--- src/rtl/load_store_unit.sv ---
// Load/store unit between a core request port and a single-cycle-read data memory.
// Sub-word stores use read-modify-write; misaligned, illegal or out-of-range accesses fault without touching memory.
module load_store_unit #(
  parameter int BIT_WIDTH      = 32,
  parameter int MEM_ADDR_WIDTH = 8
) (
  input  logic                      clk,
  input  logic                      rst,
  // Request handshake: a request transfers on a rising edge where req_valid && req_ready.
  // req_ready is high only in IDLE; the response is a single resp_valid pulse with no back-pressure.
  input  logic                      req_valid,
  output logic                      req_ready,
  input  logic                      req_write,
  input  logic [2:0]                req_funct3,
  input  logic [31:0]               req_addr,
  input  logic [BIT_WIDTH-1:0]      req_wdata,
  output logic                      resp_valid,
  output logic [BIT_WIDTH-1:0]      resp_rdata,
  output logic                      resp_fault,
  output logic [MEM_ADDR_WIDTH-1:0] mem_readAddr,
  input  logic [BIT_WIDTH-1:0]      mem_readData,
  output logic [MEM_ADDR_WIDTH-1:0] mem_writeAddr,
  output logic [BIT_WIDTH-1:0]      mem_writeData,
  output logic                      mem_writeEn,
  output logic [2:0]                dbg_state
);

  typedef enum logic [2:0] {
    S_IDLE     = 3'd0,
    S_LOAD     = 3'd1,
    S_RMW_READ = 3'd2,
    S_WRITE    = 3'd3,
    S_RESP     = 3'd4
  } state_t;

  state_t                    state_q, state_d;
  logic [2:0]                funct3_q, funct3_d;
  logic [MEM_ADDR_WIDTH+1:0] addr_q, addr_d;
  logic [BIT_WIDTH-1:0]      wdata_q, wdata_d;
  logic                      resp_valid_q, resp_valid_d;
  logic [BIT_WIDTH-1:0]      resp_rdata_q, resp_rdata_d;
  logic                      resp_fault_q, resp_fault_d;

  logic                      accept;
  logic                      f3_legal;
  logic                      misalign;
  logic                      out_of_range;
  logic                      req_fault;
  logic [4:0]                shamt;
  logic [BIT_WIDTH-1:0]      shifted;
  logic [BIT_WIDTH-1:0]      load_ext;
  logic [BIT_WIDTH-1:0]      lane_mask;
  logic [BIT_WIDTH-1:0]      merged;

  assign accept = req_valid && req_ready;

  always_comb begin
    if (req_write) f3_legal = req_funct3 inside {3'b000, 3'b001, 3'b010};
    else           f3_legal = req_funct3 inside {3'b000, 3'b001, 3'b010, 3'b100, 3'b101};
  end

  assign misalign     = ((req_funct3[1:0] == 2'b01) && req_addr[0]) ||
                        ((req_funct3[1:0] == 2'b10) && (req_addr[1:0] != 2'b00));
  assign out_of_range = |req_addr[31:MEM_ADDR_WIDTH+2];
  assign req_fault    = !f3_legal || misalign || out_of_range;

  // Byte lane arithmetic shared by load extraction and sub-word store merge.
  assign shamt   = {addr_q[1:0], 3'b000};
  assign shifted = mem_readData >> shamt;

  always_comb begin
    case (funct3_q)
      3'b000:  load_ext = {{24{shifted[7]}}, shifted[7:0]};
      3'b001:  load_ext = {{16{shifted[15]}}, shifted[15:0]};
      3'b100:  load_ext = {24'h0, shifted[7:0]};
      3'b101:  load_ext = {16'h0, shifted[15:0]};
      default: load_ext = mem_readData;
    endcase
  end

  assign lane_mask = (funct3_q[1:0] == 2'b00) ? (32'h0000_00FF << shamt) : (32'h0000_FFFF << shamt);
  assign merged    = (mem_readData & ~lane_mask) | ((wdata_q << shamt) & lane_mask);

  always_comb begin
    state_d      = state_q;
    funct3_d     = funct3_q;
    addr_d       = addr_q;
    wdata_d      = wdata_q;
    resp_valid_d = 1'b0;
    resp_rdata_d = '0;
    resp_fault_d = 1'b0;
    case (state_q)
      S_IDLE: begin
        if (accept) begin
          funct3_d = req_funct3;
          addr_d   = req_addr[MEM_ADDR_WIDTH+1:0];
          wdata_d  = req_wdata;
          if (req_fault) begin
            state_d      = S_RESP;
            resp_valid_d = 1'b1;
            resp_fault_d = 1'b1;
          end else if (!req_write) begin
            state_d = S_LOAD;
          end else if (req_funct3 == 3'b010) begin
            state_d = S_WRITE;
          end else begin
            state_d = S_RMW_READ;
          end
        end
      end
      S_LOAD: begin
        state_d      = S_RESP;
        resp_valid_d = 1'b1;
        resp_rdata_d = load_ext;
      end
      S_RMW_READ: begin
        // wdata_q becomes the full word to write back.
        wdata_d = merged;
        state_d = S_WRITE;
      end
      S_WRITE: begin
        state_d      = S_RESP;
        resp_valid_d = 1'b1;
      end
      S_RESP:  state_d = S_IDLE;
      default: state_d = S_IDLE;
    endcase
  end

  always_ff @(posedge clk) begin
    if (rst) begin
      state_q      <= S_IDLE;
      funct3_q     <= '0;
      addr_q       <= '0;
      wdata_q      <= '0;
      resp_valid_q <= 1'b0;
      resp_rdata_q <= '0;
      resp_fault_q <= 1'b0;
    end else begin
      state_q      <= state_d;
      funct3_q     <= funct3_d;
      addr_q       <= addr_d;
      wdata_q      <= wdata_d;
      resp_valid_q <= resp_valid_d;
      resp_rdata_q <= resp_rdata_d;
      resp_fault_q <= resp_fault_d;
    end
  end

  // Reset gates the strobes combinationally so an in-flight write is dropped in its own cycle.
  assign req_ready     = (state_q == S_IDLE) && !rst;
  assign resp_valid    = resp_valid_q && !rst;
  assign resp_rdata    = rst ? '0 : resp_rdata_q;
  assign resp_fault    = resp_fault_q && !rst;
  assign mem_writeEn   = (state_q == S_WRITE) && !rst;
  assign mem_readAddr  = addr_q[MEM_ADDR_WIDTH+1:2];
  assign mem_writeAddr = addr_q[MEM_ADDR_WIDTH+1:2];
  assign mem_writeData = wdata_q;
  assign dbg_state     = state_q;

endmodule

--- config.mk ---
export PLATFORM = ihp-sg13g2
export DESIGN_NAME = load_store_unit
export DESIGN_NICKNAME = d
export VERILOG_FILES = /design/src/rtl/load_store_unit.sv
export SDC_FILE = /design/constraint.sdc
export NUM_CORES = 1
export LEC_CHECK = 0
export BUFFER_PORTS_ARGS = -buffer_cell sg13g2_buf_2
export CAP_MARGIN = 20
export CORE_MARGIN = 30
export CORE_UTILIZATION = 48
export CTS_CLUSTER_SIZE = 4
export DETAILED_ROUTE_END_ITERATION = 8
export PLACE_DENSITY = 0.79
export SKIP_LAST_GASP = 1
export SLEW_MARGIN = 5
export SYNTH_ARGS = -nofsm -noshare
export SYNTH_HDL_FRONTEND = slang
export SYNTH_SLANG_ARGS = --single-unit
--- constraint.sdc ---
create_clock -name clk -period 1.09 [get_ports clk]
set_input_delay 0 -clock clk [delete_from_list [all_inputs] [get_ports clk]]
set_output_delay 0 -clock clk [all_outputs]
set_load 0.1 [all_outputs]
After elaboration in Yosys (flattened, before gate mapping) --
Index checks and enable logic that the tools add are counted.
Storage, ports and cells: memories kept 0, logic and storage cells 70, RAM bits 0, output and inout port bits 87, bits in read-only memories 0, input port bits 103, latch bits 0, bits in registers 82
Operators by class: muxes and demuxes 14, div/mod/pow operators 0, multiply operators 0, reduce and logical (&&, ||, !) cells 26, shift-type cells 4, add/sub/neg operators 0, bitwise operators 6, eq/ne operators 13, order comparisons 0
Operators with widths (number):
- 32-bit one-hot mux with 4 select lines | 1
- 32-bit two-way mux | 3
- 32-bit AND | 2
- 32-bit one-hot mux with 2 select lines | 1
- 32-bit inverter | 1
- 32-bit bitwise OR | 1
- 16-bit by 5-bit left shift with 32-bit output (first input constant) | 1
- 32-bit by 5-bit left shift with 32-bit output | 1
- 8-bit by 5-bit left shift with 32-bit output (first input constant) | 1
- 32-bit by 5-bit right shift with 16-bit output | 1
- 22-bit OR reduction | 1
- 3-bit equality test (second input constant) | 4
- 3-bit by 1-bit equality test with 1-bit output (second input constant) | 3
- 3-bit by 2-bit equality test with 1-bit output (second input constant) | 3
- 3-bit zero test | 3
- 3-bit one-hot mux with 3 select lines | 1
- 1-bit logical AND | 7
- 3-bit two-way mux | 2
- 2-bit OR reduction | 3
- 5-bit nonzero test | 1
- 1-bit two-way mux | 4
- 2-bit AND reduction | 2
- 2-bit nonzero test | 2
- 1-bit logical OR | 3
- other kinds (9) | 11

Longest topological paths before layout --
Gate-level depths: netlist (run 1).
word-level depth 9, gate-level depth with buffers 8, depth with buffers taken out 5

Worst setup path before layout (run 1) --
OpenSTA, ideal clock, no wires.
path type flip-flop to flip-flop, start point reg state_q[0] (netlist: dbg_state[0]), end point reg addr_q[4], required time 0.972 ns, buffers on the path 3, path slack -0.675 ns, cell stages (with the launch flop) 8, library setup time 0.118 ns, arrival time 1.646 ns, clock period less this slack 1.765 ns, cell sequence dfrbpq_1 -> or2_1 -> buf_4 -> nor3_2 -> nand2_1 -> buf_4 -> buf_8 -> mux2_1
Between the ends: word-level cells in the longest chain between the ends 4
RTL lines:
- start: declaration | RTL line 36 | state_t state_q, state_d;
- start signal: assignment | RTL line 140 | state_q <= state_d;
- 3-bit zero test | RTL line 151 | assign req_ready = (state_q == S_IDLE) && !rst;
- 1-bit logical AND | RTL line 151
- via req_ready | RTL line 12 | output logic req_ready,
- 1-bit logical AND | RTL line 55 | assign accept = req_valid && req_ready;
- 2-bit AND reduction (no line)
- end signal: assignment | RTL line 142 | addr_q <= addr_d;
- end: declaration | RTL line 38 | logic [MEM_ADDR_WIDTH+1:0] addr_q, addr_d;
The timed path passes the listed nets, and every way through them passes these cells. A chain may end at the register's enable or synchronous reset.

Final worst setup path (run 1) --
start point reg state_q[2] (netlist: dbg_state[2]), end point reg wdata_q[5] (netlist: mem_writeData[5])
Between the ends: word-level cells in the longest chain between the ends 5, elaborated cells on any way between the ends 8, classes of those cells eq/ne (2); mux (1); reduce/logical (5)
RTL lines:
- 3-bit zero test | RTL line 92, 151
- 1-bit logical AND | RTL line 151
- 1-bit logical AND | RTL line 55
- 2-bit != test (no line)
- 2-bit AND reduction (no line)
- end signal: assignment | RTL line 143 | wdata_q <= wdata_d;
- end: declaration | RTL line 39 | logic [BIT_WIDTH-1:0] wdata_q, wdata_d;
Several ways; a longest one is shown, not always the timed one.

==> metrics.txt, run 1 <==
synth warn=1; worst flop-to-flop path startpoint=dbg_state[2]$_SDFFE_PP0P_; final worst setup slack=-0.149 ns; failing checks=fanout limit, setup timing; CTS clk-pin slew, worst paths=0.03 ns; Root Buffer=buf_8; worst hold stages=5; worst ir drop on vdd=14300 µV; most used routing layer=Metal2; Yosys top cell area share=0.431; P_int=about 7.2 mW; Synth top cells by count=dfrbpq_1 (82), nand2_1 (61), a21oi_1 (58); DP Cell Count=between 900 and 1k; clk buf depth=2; antenna viol nets, final=0; R2R setup slack=-0.15 ns; tap cells=0; Cell Rows=36; Final Non-Filler Cells=approximately 1.0k; mapped cell area=around 9300 µm²; worst rel slew slack=0.904; worst hold slack=0.0128 ns; Worst-Skew Late Latency=approximately 0.30 ns; CP Capture Type=register; post-synth cell types=33; top cell type by total area after synthesis=dfrbpq_1; max-fanout violation count=1; Hold WC Path Type=primary input to register; placed cell areas=around 12000 µm²; die width=about 200 µm; nature of the critical path startpoint=register; initial antenna violation count=0; CP Max Fanout=6; Global Route Usage Sum=0.111; DR vias=around 6.8k; combinational group share of total power=0.192; area grow syn2layout=61.2%; post-route cell area=15000 µm²; Die Ht=between 150 and 200 µm; CORE AREA=roughly 19000 µm²; Initial Utilization=0.494; Metal4 Use GR=0.0173; WL/cell=around 36 µm; Tcrit/Tclk final=1.14; count leader, synth=dfrbpq_1; Buffers on Ports=approximately 190; kind of critical path=register to register; Congestion Overflow GR=0; post-DR vias/cell=between 6 and 7; post-synthesis sequential area ratio=0.431; vias in the first global route=6103; RSZ-0062 raised after global routing=true; minimum clock period=1.24 ns; Worst Reg-to-Reg Cells=7; Crit Reg-Reg Endpoint=mem_writeData[5]$_SDFFE_PP0P_; DP Worst Slack=-0.101 ns; largest net degree at the start of global routing=17; Slew @ Worst Pin=~0.24 ns; Iteration-0 DRC Markers=757; Layout Skew=just under 0.006 ns; Filler cells=630; residual DRC count=0; first-pass GRT wire length=48200 µm; first drt pass iteration count=5; max frequency=around 800 MHz; crit path to=mem_writeData[5]$_SDFFE_PP0P_; Metal2 GRT Util=0.297; Syn Inst Count=608; Required @ worst endpoint=~1.3 ns; power density over cell area=632 nW/µm²; I/O pin count=190; Post-layout nets=approximately 1.1k; LEAKAGE=approximately 400 nW; status=finished, violations left; clock share of power=0.356; register bit count reported by yosys=82; Seq pwr share=0.452; share of post-route cells with drive strength above 1=0.353; Routed WL=37900 µm; sw frac=0.247; final max-slew violation count=0; Syn Area/Cell=between 15 and 20 µm²; CTS Buf Count=17; Ant. Diodes=0; gp weighted congestion=~0.56; clk sinks=between 80 and 90; ranking of synthesized cells by area=dfrbpq_1 (43%), mux2_1 (6.2%), a21oi_1 (5.6%); Worst EP arrival=between 1 and 1.5 ns; Final setup viols=71; Die Footprint=around 40000 µm²; DP HPWL=roughly 23000 µm; max-cap violations=0; ys flop type=dfrbpq_1; CTS tree=done; number of H-tree levels=4; Hold Violations, Final=0; Metal3 GRT Util=0.149; CP startpoint=dbg_state[2]$_SDFFE_PP0P_; net load switching power=roughly 2.3 mW
-- what timing repair did --
item                                   in CTS  in global routing
setup buffers                              11                 25
hold buffers                               76                  0
setup endpoints to repair                  56                 79
pin swaps                                  11                 46
gates resized for setup                    30                100
endpoints found under the hold margin      77                  0
-- worst max-delay path: stages (launching register included) --
cell	delay, ns
dfrbpq_2	0.18
or2_2	0.19
or2_2	0.22
buf_8	0.11
buf_8	0.08
a21oi_1	0.12
nor2_1	0.09
nor3_2	0.11
-- power by group through the flow --
stage                     Sequential (mW)  Clock [mW]  Combinational [mW]
final                                4.29        3.38                1.82
after detailed placement             4.31           0                1.38
after CTS                            4.28        3.32                1.58
after floorplan                      4.55           0               0.772
after global placement               4.31           0                1.35
after global routing                 4.30        3.52                1.90
-- routing by layer --
metal | routed length (µm) | vias up | part of all wire
Metal1 | - | 2892 | -
Metal2 | 18100 | 3172 | 0.48
Metal3 | 13900 | 690 | 0.37
Metal4 | 5720 | 27 | 0.15
Metal5 | 99 | - | 0.0026
-- cell usage in the layout (no fill, tap or decap), types with 2 or more instances in the layout --
cell type / n
buf_2: 197
tiehi: 82
dfrbpq_1: 76
buf_1: 76
dlygate4sd3_1: 76
nor2b_1: 56
nand2_1: 50
inv_1: 49
nor2_1: 42
a21oi_2: 38
a21oi_1: 33
mux2_1: 32
a221oi_1: 30
buf_8: 30
o21ai_1: 24
buf_16: 23
nor2_2: 18
nor3_2: 15
nand2b_1: 14
nand2_2: 13
nor3_1: 10
buf_4: 10
nor4_2: 9
a22oi_1: 6
nor4_1: 6
dfrbpq_2: 6
nand3_1: 5
or2_2: 3
a21o_1: 3
nand3b_1: 2
nand2b_2: 2
-- per-stage QoR --
| step | util | TNS [ns] | total power, mW |
|---|---|---|---|
| finish | 0.796 | -4.93 | 9.50 |
| global route | 0.796 | -7.23 | 9.71 |
| CTS | 0.753 | -0.269 | 9.18 |
| detailed placement | 0.631 | -1.77 | 5.69 |
| global placement | 0.631 | -0.342 | 5.66 |
| floorplan | - | -9.61 | 5.32 |
-- registers in the layout (all words and copies together) (netlist names) --
name	flops
resp_rdata_q	32
addr_q	10
mem_writeData	32
funct3_q	3
resp_fault_q	1
dbg_state	3
resp_valid_q	1
-- worst min-delay path by stage --
stage                               start                          to  slack, ns
after floorplan           mem_readData[7]  resp_rdata_q[7]$_SDFF_PP0_       0.11
final                        req_addr[10]     resp_fault_q$_SDFF_PP0_       0.01
after detailed placement      req_addr[6]      addr_q[6]$_SDFFE_PP0P_       0.19
after CTS                    req_addr[13]     resp_fault_q$_SDFF_PP0_      0.002
after global routing         req_addr[31]     resp_fault_q$_SDFF_PP0_       0.01
after global placement        req_addr[5]      addr_q[5]$_SDFFE_PP0P_       0.19
-- cells by family (layout without fill, tap and decap cells) --
logic type,count (synthesis),after routing,share of synthesized area
muxes,33,33,0.0644
other,1,82,0.000778
AOI/OAI and AO/OA,135,135,0.159
and+or+nand+nor,251,251,0.229
buffers and inverters,106,462,0.116
DFF,82,82,0.431
-- final cells by class --
type / instances / area (µm²) / area share
repair buffers: 394 / 4720 / 0.314
multi-input cells: 419 / 4660 / 0.310
flip-flops and latches: 82 / 4030 / 0.268
clock buffers: 18 / 757 / 0.0503
tie cells: 82 / 595 / 0.0396
inverters: 36 / 198 / 0.0132
clock inverters: 14 / 76.2 / 0.00507
Note: power is estimated with default switching activity, not from simulation.
==> inputs of run 2 (changes only) <==
Settings changed: RECOVER_POWER set to 25.
==> run 2 against run 1 <==
Fmax shrank 0.43%. Sequential share of layout area grew 0.081 points. Clock skew is essentially flat. The flow still finishes with violations (fanout limit, setup timing). Core utilization shrank 0.24 points. Count of clock-buffer cells in the layout is the same. Critical path depth is the same. Flip-flop and latch count is the same. Total power shrank 0.18%.
==> metrics.txt, run 2 (synthesis results as in run 1) <==
sw frac=0.247 (about the same); most frequent cells in the layout=buf_2 (172), buf_1 (101), tiehi (82), dfrbpq_1 (76), dlygate4sd3_1 (76) (was buf_2 (197), tiehi (82), dfrbpq_1 (76), buf_1 (76), dlygate4sd3_1 (76)); DR vias=6801 (was 6781); Required @ worst endpoint=1.25 ns (about the same); post-DR vias/cell=6.51 (was 6.49); worst hold slack=0.0119 ns (was 0.0128 ns); crit path to=mem_writeData[5]$_SDFFE_PP0P_ (unchanged); gp weighted congestion=0.558 (unchanged); DP Worst Slack=-0.101 ns (unchanged); status=finished, violations left (unchanged); tap cells=0 (unchanged); Buffers on Ports=189 (unchanged); wire length on Metal4=5920 µm (was 5720 µm); Final setup viols=71 (unchanged); area grow syn2layout=60.7% (was 61.2%); power density over cell area=633 nW/µm² (was 632 nW/µm²); Metal4 Use GR=0.0173 (unchanged); nature of the critical path startpoint=register (unchanged); largest net degree at the start of global routing=17 (unchanged); Worst Reg-to-Reg Cells=7 (unchanged); Hold Violations, Final=0 (unchanged); hold path start=req_addr[10] (unchanged); failing checks=fanout limit, setup timing (unchanged); Final Non-Filler Cells=1045 (unchanged); CTS Buf Count=17 (unchanged); CTS tree=done (unchanged); Die Footprint=39800 µm² (unchanged); Slew @ Worst Pin=0.443 ns (was 0.240 ns); first-pass GRT wire length=48200 µm (unchanged); number of H-tree levels=4 (unchanged); Crit Reg-Reg Endpoint=mem_writeData[5]$_SDFFE_PP0P_ (unchanged); Seq pwr share=0.453 (was 0.452); worst flop-to-flop path startpoint=dbg_state[2]$_SDFFE_PP0P_ (unchanged); residual DRC count=0 (unchanged); Tcrit/Tclk final=1.14 (about the same); Crit path largest cell delay=0.22 ns (about the same); Layout Skew=0.00571 ns (was 0.00596 ns); max-cap violations=0 (unchanged); Metal2 GRT Util=0.297 (unchanged); CP Max Fanout=6 (unchanged); share of post-route cells with drive strength above 1=0.329 (was 0.353); kind of critical path=register to register (unchanged); vias in the first global route=6103 (unchanged); final worst setup slack=-0.154 ns (was -0.149 ns); Critical Path Slowest Stage Cell=or2_2 (unchanged); Setup TNS=-5.47 ns (was -4.93 ns); Post-layout nets=1135 (unchanged); Iteration-0 DRC Markers=735 (was 757); initial antenna violation count=0 (unchanged); I/O pin count=190 (unchanged); Metal3 WL=13900 µm (about the same); DP Cell Count=904 (unchanged); Cell Rows=36 (unchanged); Initial Utilization=0.494 (unchanged); WL/cell=36.2 µm (about the same); Worst-Skew Late Latency=0.30 ns (about the same); crit-path cells=or2_2 > or2_2 > buf_8 > buf_8 > a21oi_1 > nor2_1 > nor3_2 (unchanged); LEAKAGE=411 nW (was 412 nW); DP HPWL=23400 µm (unchanged); RSZ-0062 raised after global routing=true (unchanged); placed cell areas=11900 µm² (unchanged); Global Route Usage Sum=0.111 (unchanged); worst ir drop on vdd=14300 µV (about the same); max frequency=804 MHz (was 807 MHz); most used routing layer=Metal2 (unchanged); post-route cell area=15000 µm² (about the same); P_int=7.14 mW (was 7.16 mW); minimum clock period=1.24 ns (about the same); Worst EP arrival=1.41 ns (was 1.40 ns); Metal3 GRT Util=0.149 (unchanged); total power=9.48 mW (was 9.50 mW); clk sinks=82 (unchanged); Ant. Diodes=0 (unchanged); clk buf depth=2 (unchanged); clock share of power=0.356 (about the same); final max-slew violation count=0 (unchanged); R2R setup slack=-0.15 ns (about the same); Routed WL=37800 µm (was 37900 µm); Congestion Overflow GR=0 (unchanged); antenna viol nets, final=0 (unchanged); Die Ht=199 µm (unchanged); net load switching power=2.34 mW (about the same); first drt pass iteration count=5 (unchanged); CORE AREA=18900 µm² (unchanged); Hold WC Path Type=primary input to register (unchanged); CP startpoint=dbg_state[2]$_SDFFE_PP0P_ (unchanged); max-fanout violation count=1 (unchanged); worst rel slew slack=0.823 (was 0.904); utilization after layout=0.794 (was 0.796); Metal2 wire length=17900 µm (was 18100 µm); CTS clk-pin slew, worst paths=0.03 ns (about the same); Root Buffer=buf_8 (unchanged); die width=199 µm (unchanged); combinational group share of total power=0.191 (was 0.192); CP Capture Type=register (unchanged); commonest non-fill, non-tap cell in the layout=buf_2 (unchanged)
[run 2: changes by cell type in the layout (fill, tap and decap cells not counted)]
cell   change
buf_1     +25
buf_2     -25
[run 2: worst min-delay path by stage]
stage,endpoint,depth (start not counted)
final,resp_fault_q$_SDFF_PP0_,5
after global routing,resp_fault_q$_SDFF_PP0_,5
after CTS,resp_fault_q$_SDFF_PP0_,5
after detailed placement,addr_q[6]$_SDFFE_PP0P_,2
after global placement,addr_q[5]$_SDFFE_PP0P_,2
after floorplan,resp_rdata_q[7]$_SDFF_PP0_,2
[run 2: final cells by class]
class | count | area [µm²]
clock buffer | 18 | 757
clock inverter | 14 | 76.2
fill | 644 | 3890
inverter | 36 | 198
multi-input combinational | 419 | 4660
sequential | 82 | 4030
tie | 82 | 595
timing repair buffer | 394 | 4670
[run 2: metal layers]
metal / up-vias / share of wire
Metal4: 29 / 0.16
Metal2: 3145 / 0.47
Metal1: 2896 / -
Metal5: - / 0.0032
Metal3: 731 / 0.37
[run 2: what timing repair did]
item / CTS / global route
pin swaps: 11 / 46
gates resized for setup: 30 / 100
setup buffers: 11 / 25
setup endpoints to repair: 56 / 79
hold buffers: 76 / 0
endpoints found under the hold margin: 77 / 0
[run 2: power by group through the flow]
| stage | combinational (mW) | clock (mW) | sequential [mW] |
|---|---|---|---|
| 6_report | 1.81 | 3.37 | 4.29 |
| 5_1_grt | 1.88 | 3.52 | 4.30 |
| 4_1_cts | 1.58 | 3.32 | 4.28 |
| 3_5_place_dp | 1.38 | 0 | 4.31 |
| 3_3_place_gp | 1.35 | 0 | 4.31 |
| 2_1_floorplan | 0.772 | 0 | 4.55 |
[run 2: worst max-delay path: cells and delay by family (launching register included)]
kind	cells	cell delay [ns]
compound gates	1	0.12
buf+inv	2	0.19
flops	1	0.18
simple gates	4	0.61
==> inputs of run 3 (changes only) <==
Settings changed: GPL_ROUTABILITY_DRIVEN set to 0, SETUP_SLACK_MARGIN set to 0.05.
==> run 3 against run 2 <==
Highest routed layer unchanged. Via count is 3.9% lower. Count of clock-buffer cells in the layout is the same. Flip-flop and latch count unchanged. Register-to-register slack better by 0.02 ns. Clock skew rose by 0.016 ns. Worst setup slack gained 0.015 ns. Sequential power barely moved. Routed wire length is 3.8% lower. The flow still finishes with violations (fanout limit, setup timing). Critical path type unchanged. Largest cell class is now multi-input gates.
==> metrics.txt, run 3 (synthesis results as in run 1) <==
RSZ-0062 raised after global routing=true (unchanged); DP HPWL=23600 µm (was 23400 µm); worst rel slew slack=0.820 (was 0.823); clk buf depth=2 (unchanged); CORE AREA=18900 µm² (unchanged); Worst EP arrival=1.40 ns (was 1.41 ns); Global Route Usage Sum=0.108 (was 0.111); placed cell areas=11700 µm² (was 11900 µm²); Congestion Overflow GR=0 (unchanged); nature of the critical path startpoint=register (unchanged); WL/cell=34.9 µm (was 36.2 µm); die width=199 µm (unchanged); worst flop-to-flop path startpoint=addr_q[1]$_SDFFE_PP0P_ (was dbg_state[2]$_SDFFE_PP0P_); final worst setup slack=-0.139 ns (was -0.154 ns); Final Non-Filler Cells=1042 (was 1045); Metal3 WL=13400 µm (was 13900 µm); DR vias=6539 (was 6801); CTS tree=done (unchanged); most frequent cells in the layout=buf_2 (184), buf_1 (89), tiehi (82), dlygate4sd3_1 (78), dfrbpq_1 (76) (was buf_2 (172), buf_1 (101), tiehi (82), dfrbpq_1 (76), dlygate4sd3_1 (76)); commonest non-fill, non-tap cell in the layout=buf_2 (unchanged); status=finished, violations left (unchanged); CP Capture Type=register (unchanged); Buffers on Ports=189 (unchanged); Hold WC Path Type=primary input to register (unchanged); Die Footprint=39800 µm² (unchanged); R2R setup slack=-0.14 ns (was -0.15 ns); max frequency=814 MHz (was 804 MHz); Final setup viols=68 (was 71); Root Buffer=buf_8 (unchanged); Required @ worst endpoint=1.26 ns (was 1.25 ns); Metal2 wire length=17600 µm (was 17900 µm); power density over cell area=637 nW/µm² (was 633 nW/µm²); Crit path largest cell delay=0.23 ns (was 0.22 ns); minimum clock period=1.23 ns (was 1.24 ns); Iteration-0 DRC Markers=743 (was 735); Crit path max-delay family=buffers and inverters (was simple AND/OR/NAND/NOR gates); Layout Skew=0.0222 ns (was 0.00571 ns); Worst-Skew Late Latency=0.31 ns (was 0.30 ns); CP startpoint=addr_q[1]$_SDFFE_PP0P_ (was dbg_state[2]$_SDFFE_PP0P_); CTS clk-pin slew, worst paths=0.03 ns (about the same); Filler cells=652 (was 644); kind of critical path=register to register (unchanged); I/O pin count=190 (unchanged); Initial Utilization=0.494 (unchanged); hold path start=req_wdata[16] (was req_addr[10]); largest net degree at the start of global routing=17 (unchanged); antenna viol nets, final=0 (unchanged); final max-slew violation count=0 (unchanged); clk sinks=82 (unchanged); Bufs and invs on worst path=4 (was 2); first drt pass iteration count=5 (unchanged); CTS Buf Count=17 (unchanged); max-fanout violation count=1 (unchanged); LEAKAGE=415 nW (was 411 nW); Slew @ Worst Pin=0.451 ns (was 0.443 ns); Crit Reg-Reg Endpoint=resp_rdata_q[1]$_SDFF_PP0_ (was mem_writeData[5]$_SDFFE_PP0P_); Cell Rows=36 (unchanged); crit-path cells=buf_2 > buf_2 > nor2_2 > buf_2 > nor2_2 > buf_8 > nor2_1 > nor3_2 (was or2_2 > or2_2 > buf_8 > buf_8 > a21oi_1 > nor2_1 > nor3_2); max-cap violations=0 (unchanged); Post-layout nets=1132 (was 1135); area grow syn2layout=58.9% (was 60.7%); post-route cell area=14800 µm² (was 15000 µm²); Worst Reg-to-Reg Cells=8 (was 7); initial antenna violation count=0 (unchanged); Critical Path Slowest Stage Cell=dfrbpq_2 (was or2_2); share of post-route cells with drive strength above 1=0.338 (was 0.329); total power=9.44 mW (was 9.48 mW); Tcrit/Tclk final=1.13 (was 1.14); wire length on Metal4=5320 µm (was 5920 µm); number of H-tree levels=4 (unchanged); most used cell, CP=buf_2; worst hold stages=4 (was 5); Routed WL=36400 µm (was 37800 µm); worst ir drop on vdd=16400 µV (was 14300 µV); failing checks=fanout limit, setup timing (unchanged); Die Ht=199 µm (unchanged); Worst Hold End=mem_writeData[16]$_SDFFE_PP0P_ (was resp_fault_q$_SDFF_PP0_); Ant. Diodes=0 (unchanged); post-DR vias/cell=6.28 (was 6.51); tap cells=0 (unchanged); Hold Violations, Final=0 (unchanged); residual DRC count=0 (unchanged); CP Max Fanout=6 (unchanged); DP Cell Count=908 (was 904); vias in the first global route=6065 (was 6103); first-pass GRT wire length=46900 µm (was 48200 µm)
==> run 3: how the worst max path moves through the flow <==
| stage | endpoint | slack (ns) | cells after the start |
|---|---|---|---|
| 6_report | resp_rdata_q[1]$_SDFF_PP0_ | -0.14 | 8 |
| 5_1_grt | resp_rdata_q[1]$_SDFF_PP0_ | -0.19 | 8 |
| 4_1_cts | mem_writeData[31]$_SDFFE_PP0P_ | -0.05 | 6 |
| 3_5_place_dp | mem_writeData[31]$_SDFFE_PP0P_ | -0.06 | 6 |
| 3_3_place_gp | mem_writeData[10]$_SDFFE_PP0P_ | -0.06 | 6 |
| 2_1_floorplan | addr_q[4]$_SDFFE_PP0P_ | -0.55 | 7 |
==> run 3: worst reg2reg max path, stage delays in order, from the launching register on <==
cell      delay (ns)
dfrbpq_2        0.23
buf_2           0.10
buf_2           0.09
nor2_2          0.14
buf_2           0.14
nor2_2          0.05
buf_8           0.10
nor2_1          0.15
nor3_2          0.09
==> run 3: report_power, final <==
part / switching, mW / internal (mW)
clock network: 1.08 / 2.25
registers: 0.0710 / 4.22
logic: 1.12 / 0.703
==> run 3: timing repair <==
action / CTS / global route
setup endpoints to repair: 71 / 86
hold buffers: 77 / 1
endpoints found under the hold margin: 76 / 1
pin swaps: 22 / 50
setup buffers: 10 / 14
gates resized for setup: 43 / 100
==> run 3: through the flow <==
step                setup TNS [ns]   util  hold WS (ns)  worst slack, ns
floorplan                    -9.61      -         0.108           -0.546
CTS                        -0.0968  0.751     0.0000461          -0.0501
detailed placement          -0.687  0.622         0.195          -0.0606
finish                       -3.88  0.785        0.0114           -0.139
global route                 -7.41  0.785       -0.0348           -0.189
global placement            -0.319  0.621         0.191          -0.0627
==> run 3: final cells by class <==
class                      count  area (µm²)  share of cell area
sequential                    82        4030               0.272
clock inverter                14        76.2             0.00514
multi-input combinational    419        4660               0.314
inverter                      36         201              0.0136
tie                           82         595              0.0401
clock buffer                  18         757              0.0510
timing repair buffer         391        4510               0.304
==> run 3: layer usage <==
layer / global-route usage / up-vias / part of all wire
Metal2: 0.285 / 3007 / 0.48
Metal4: 0.0175 / 7 / 0.15
Metal3: 0.146 / 629 / 0.37
Metal1: - / 2896 / -
Metal5: 0 / - / 0.0010
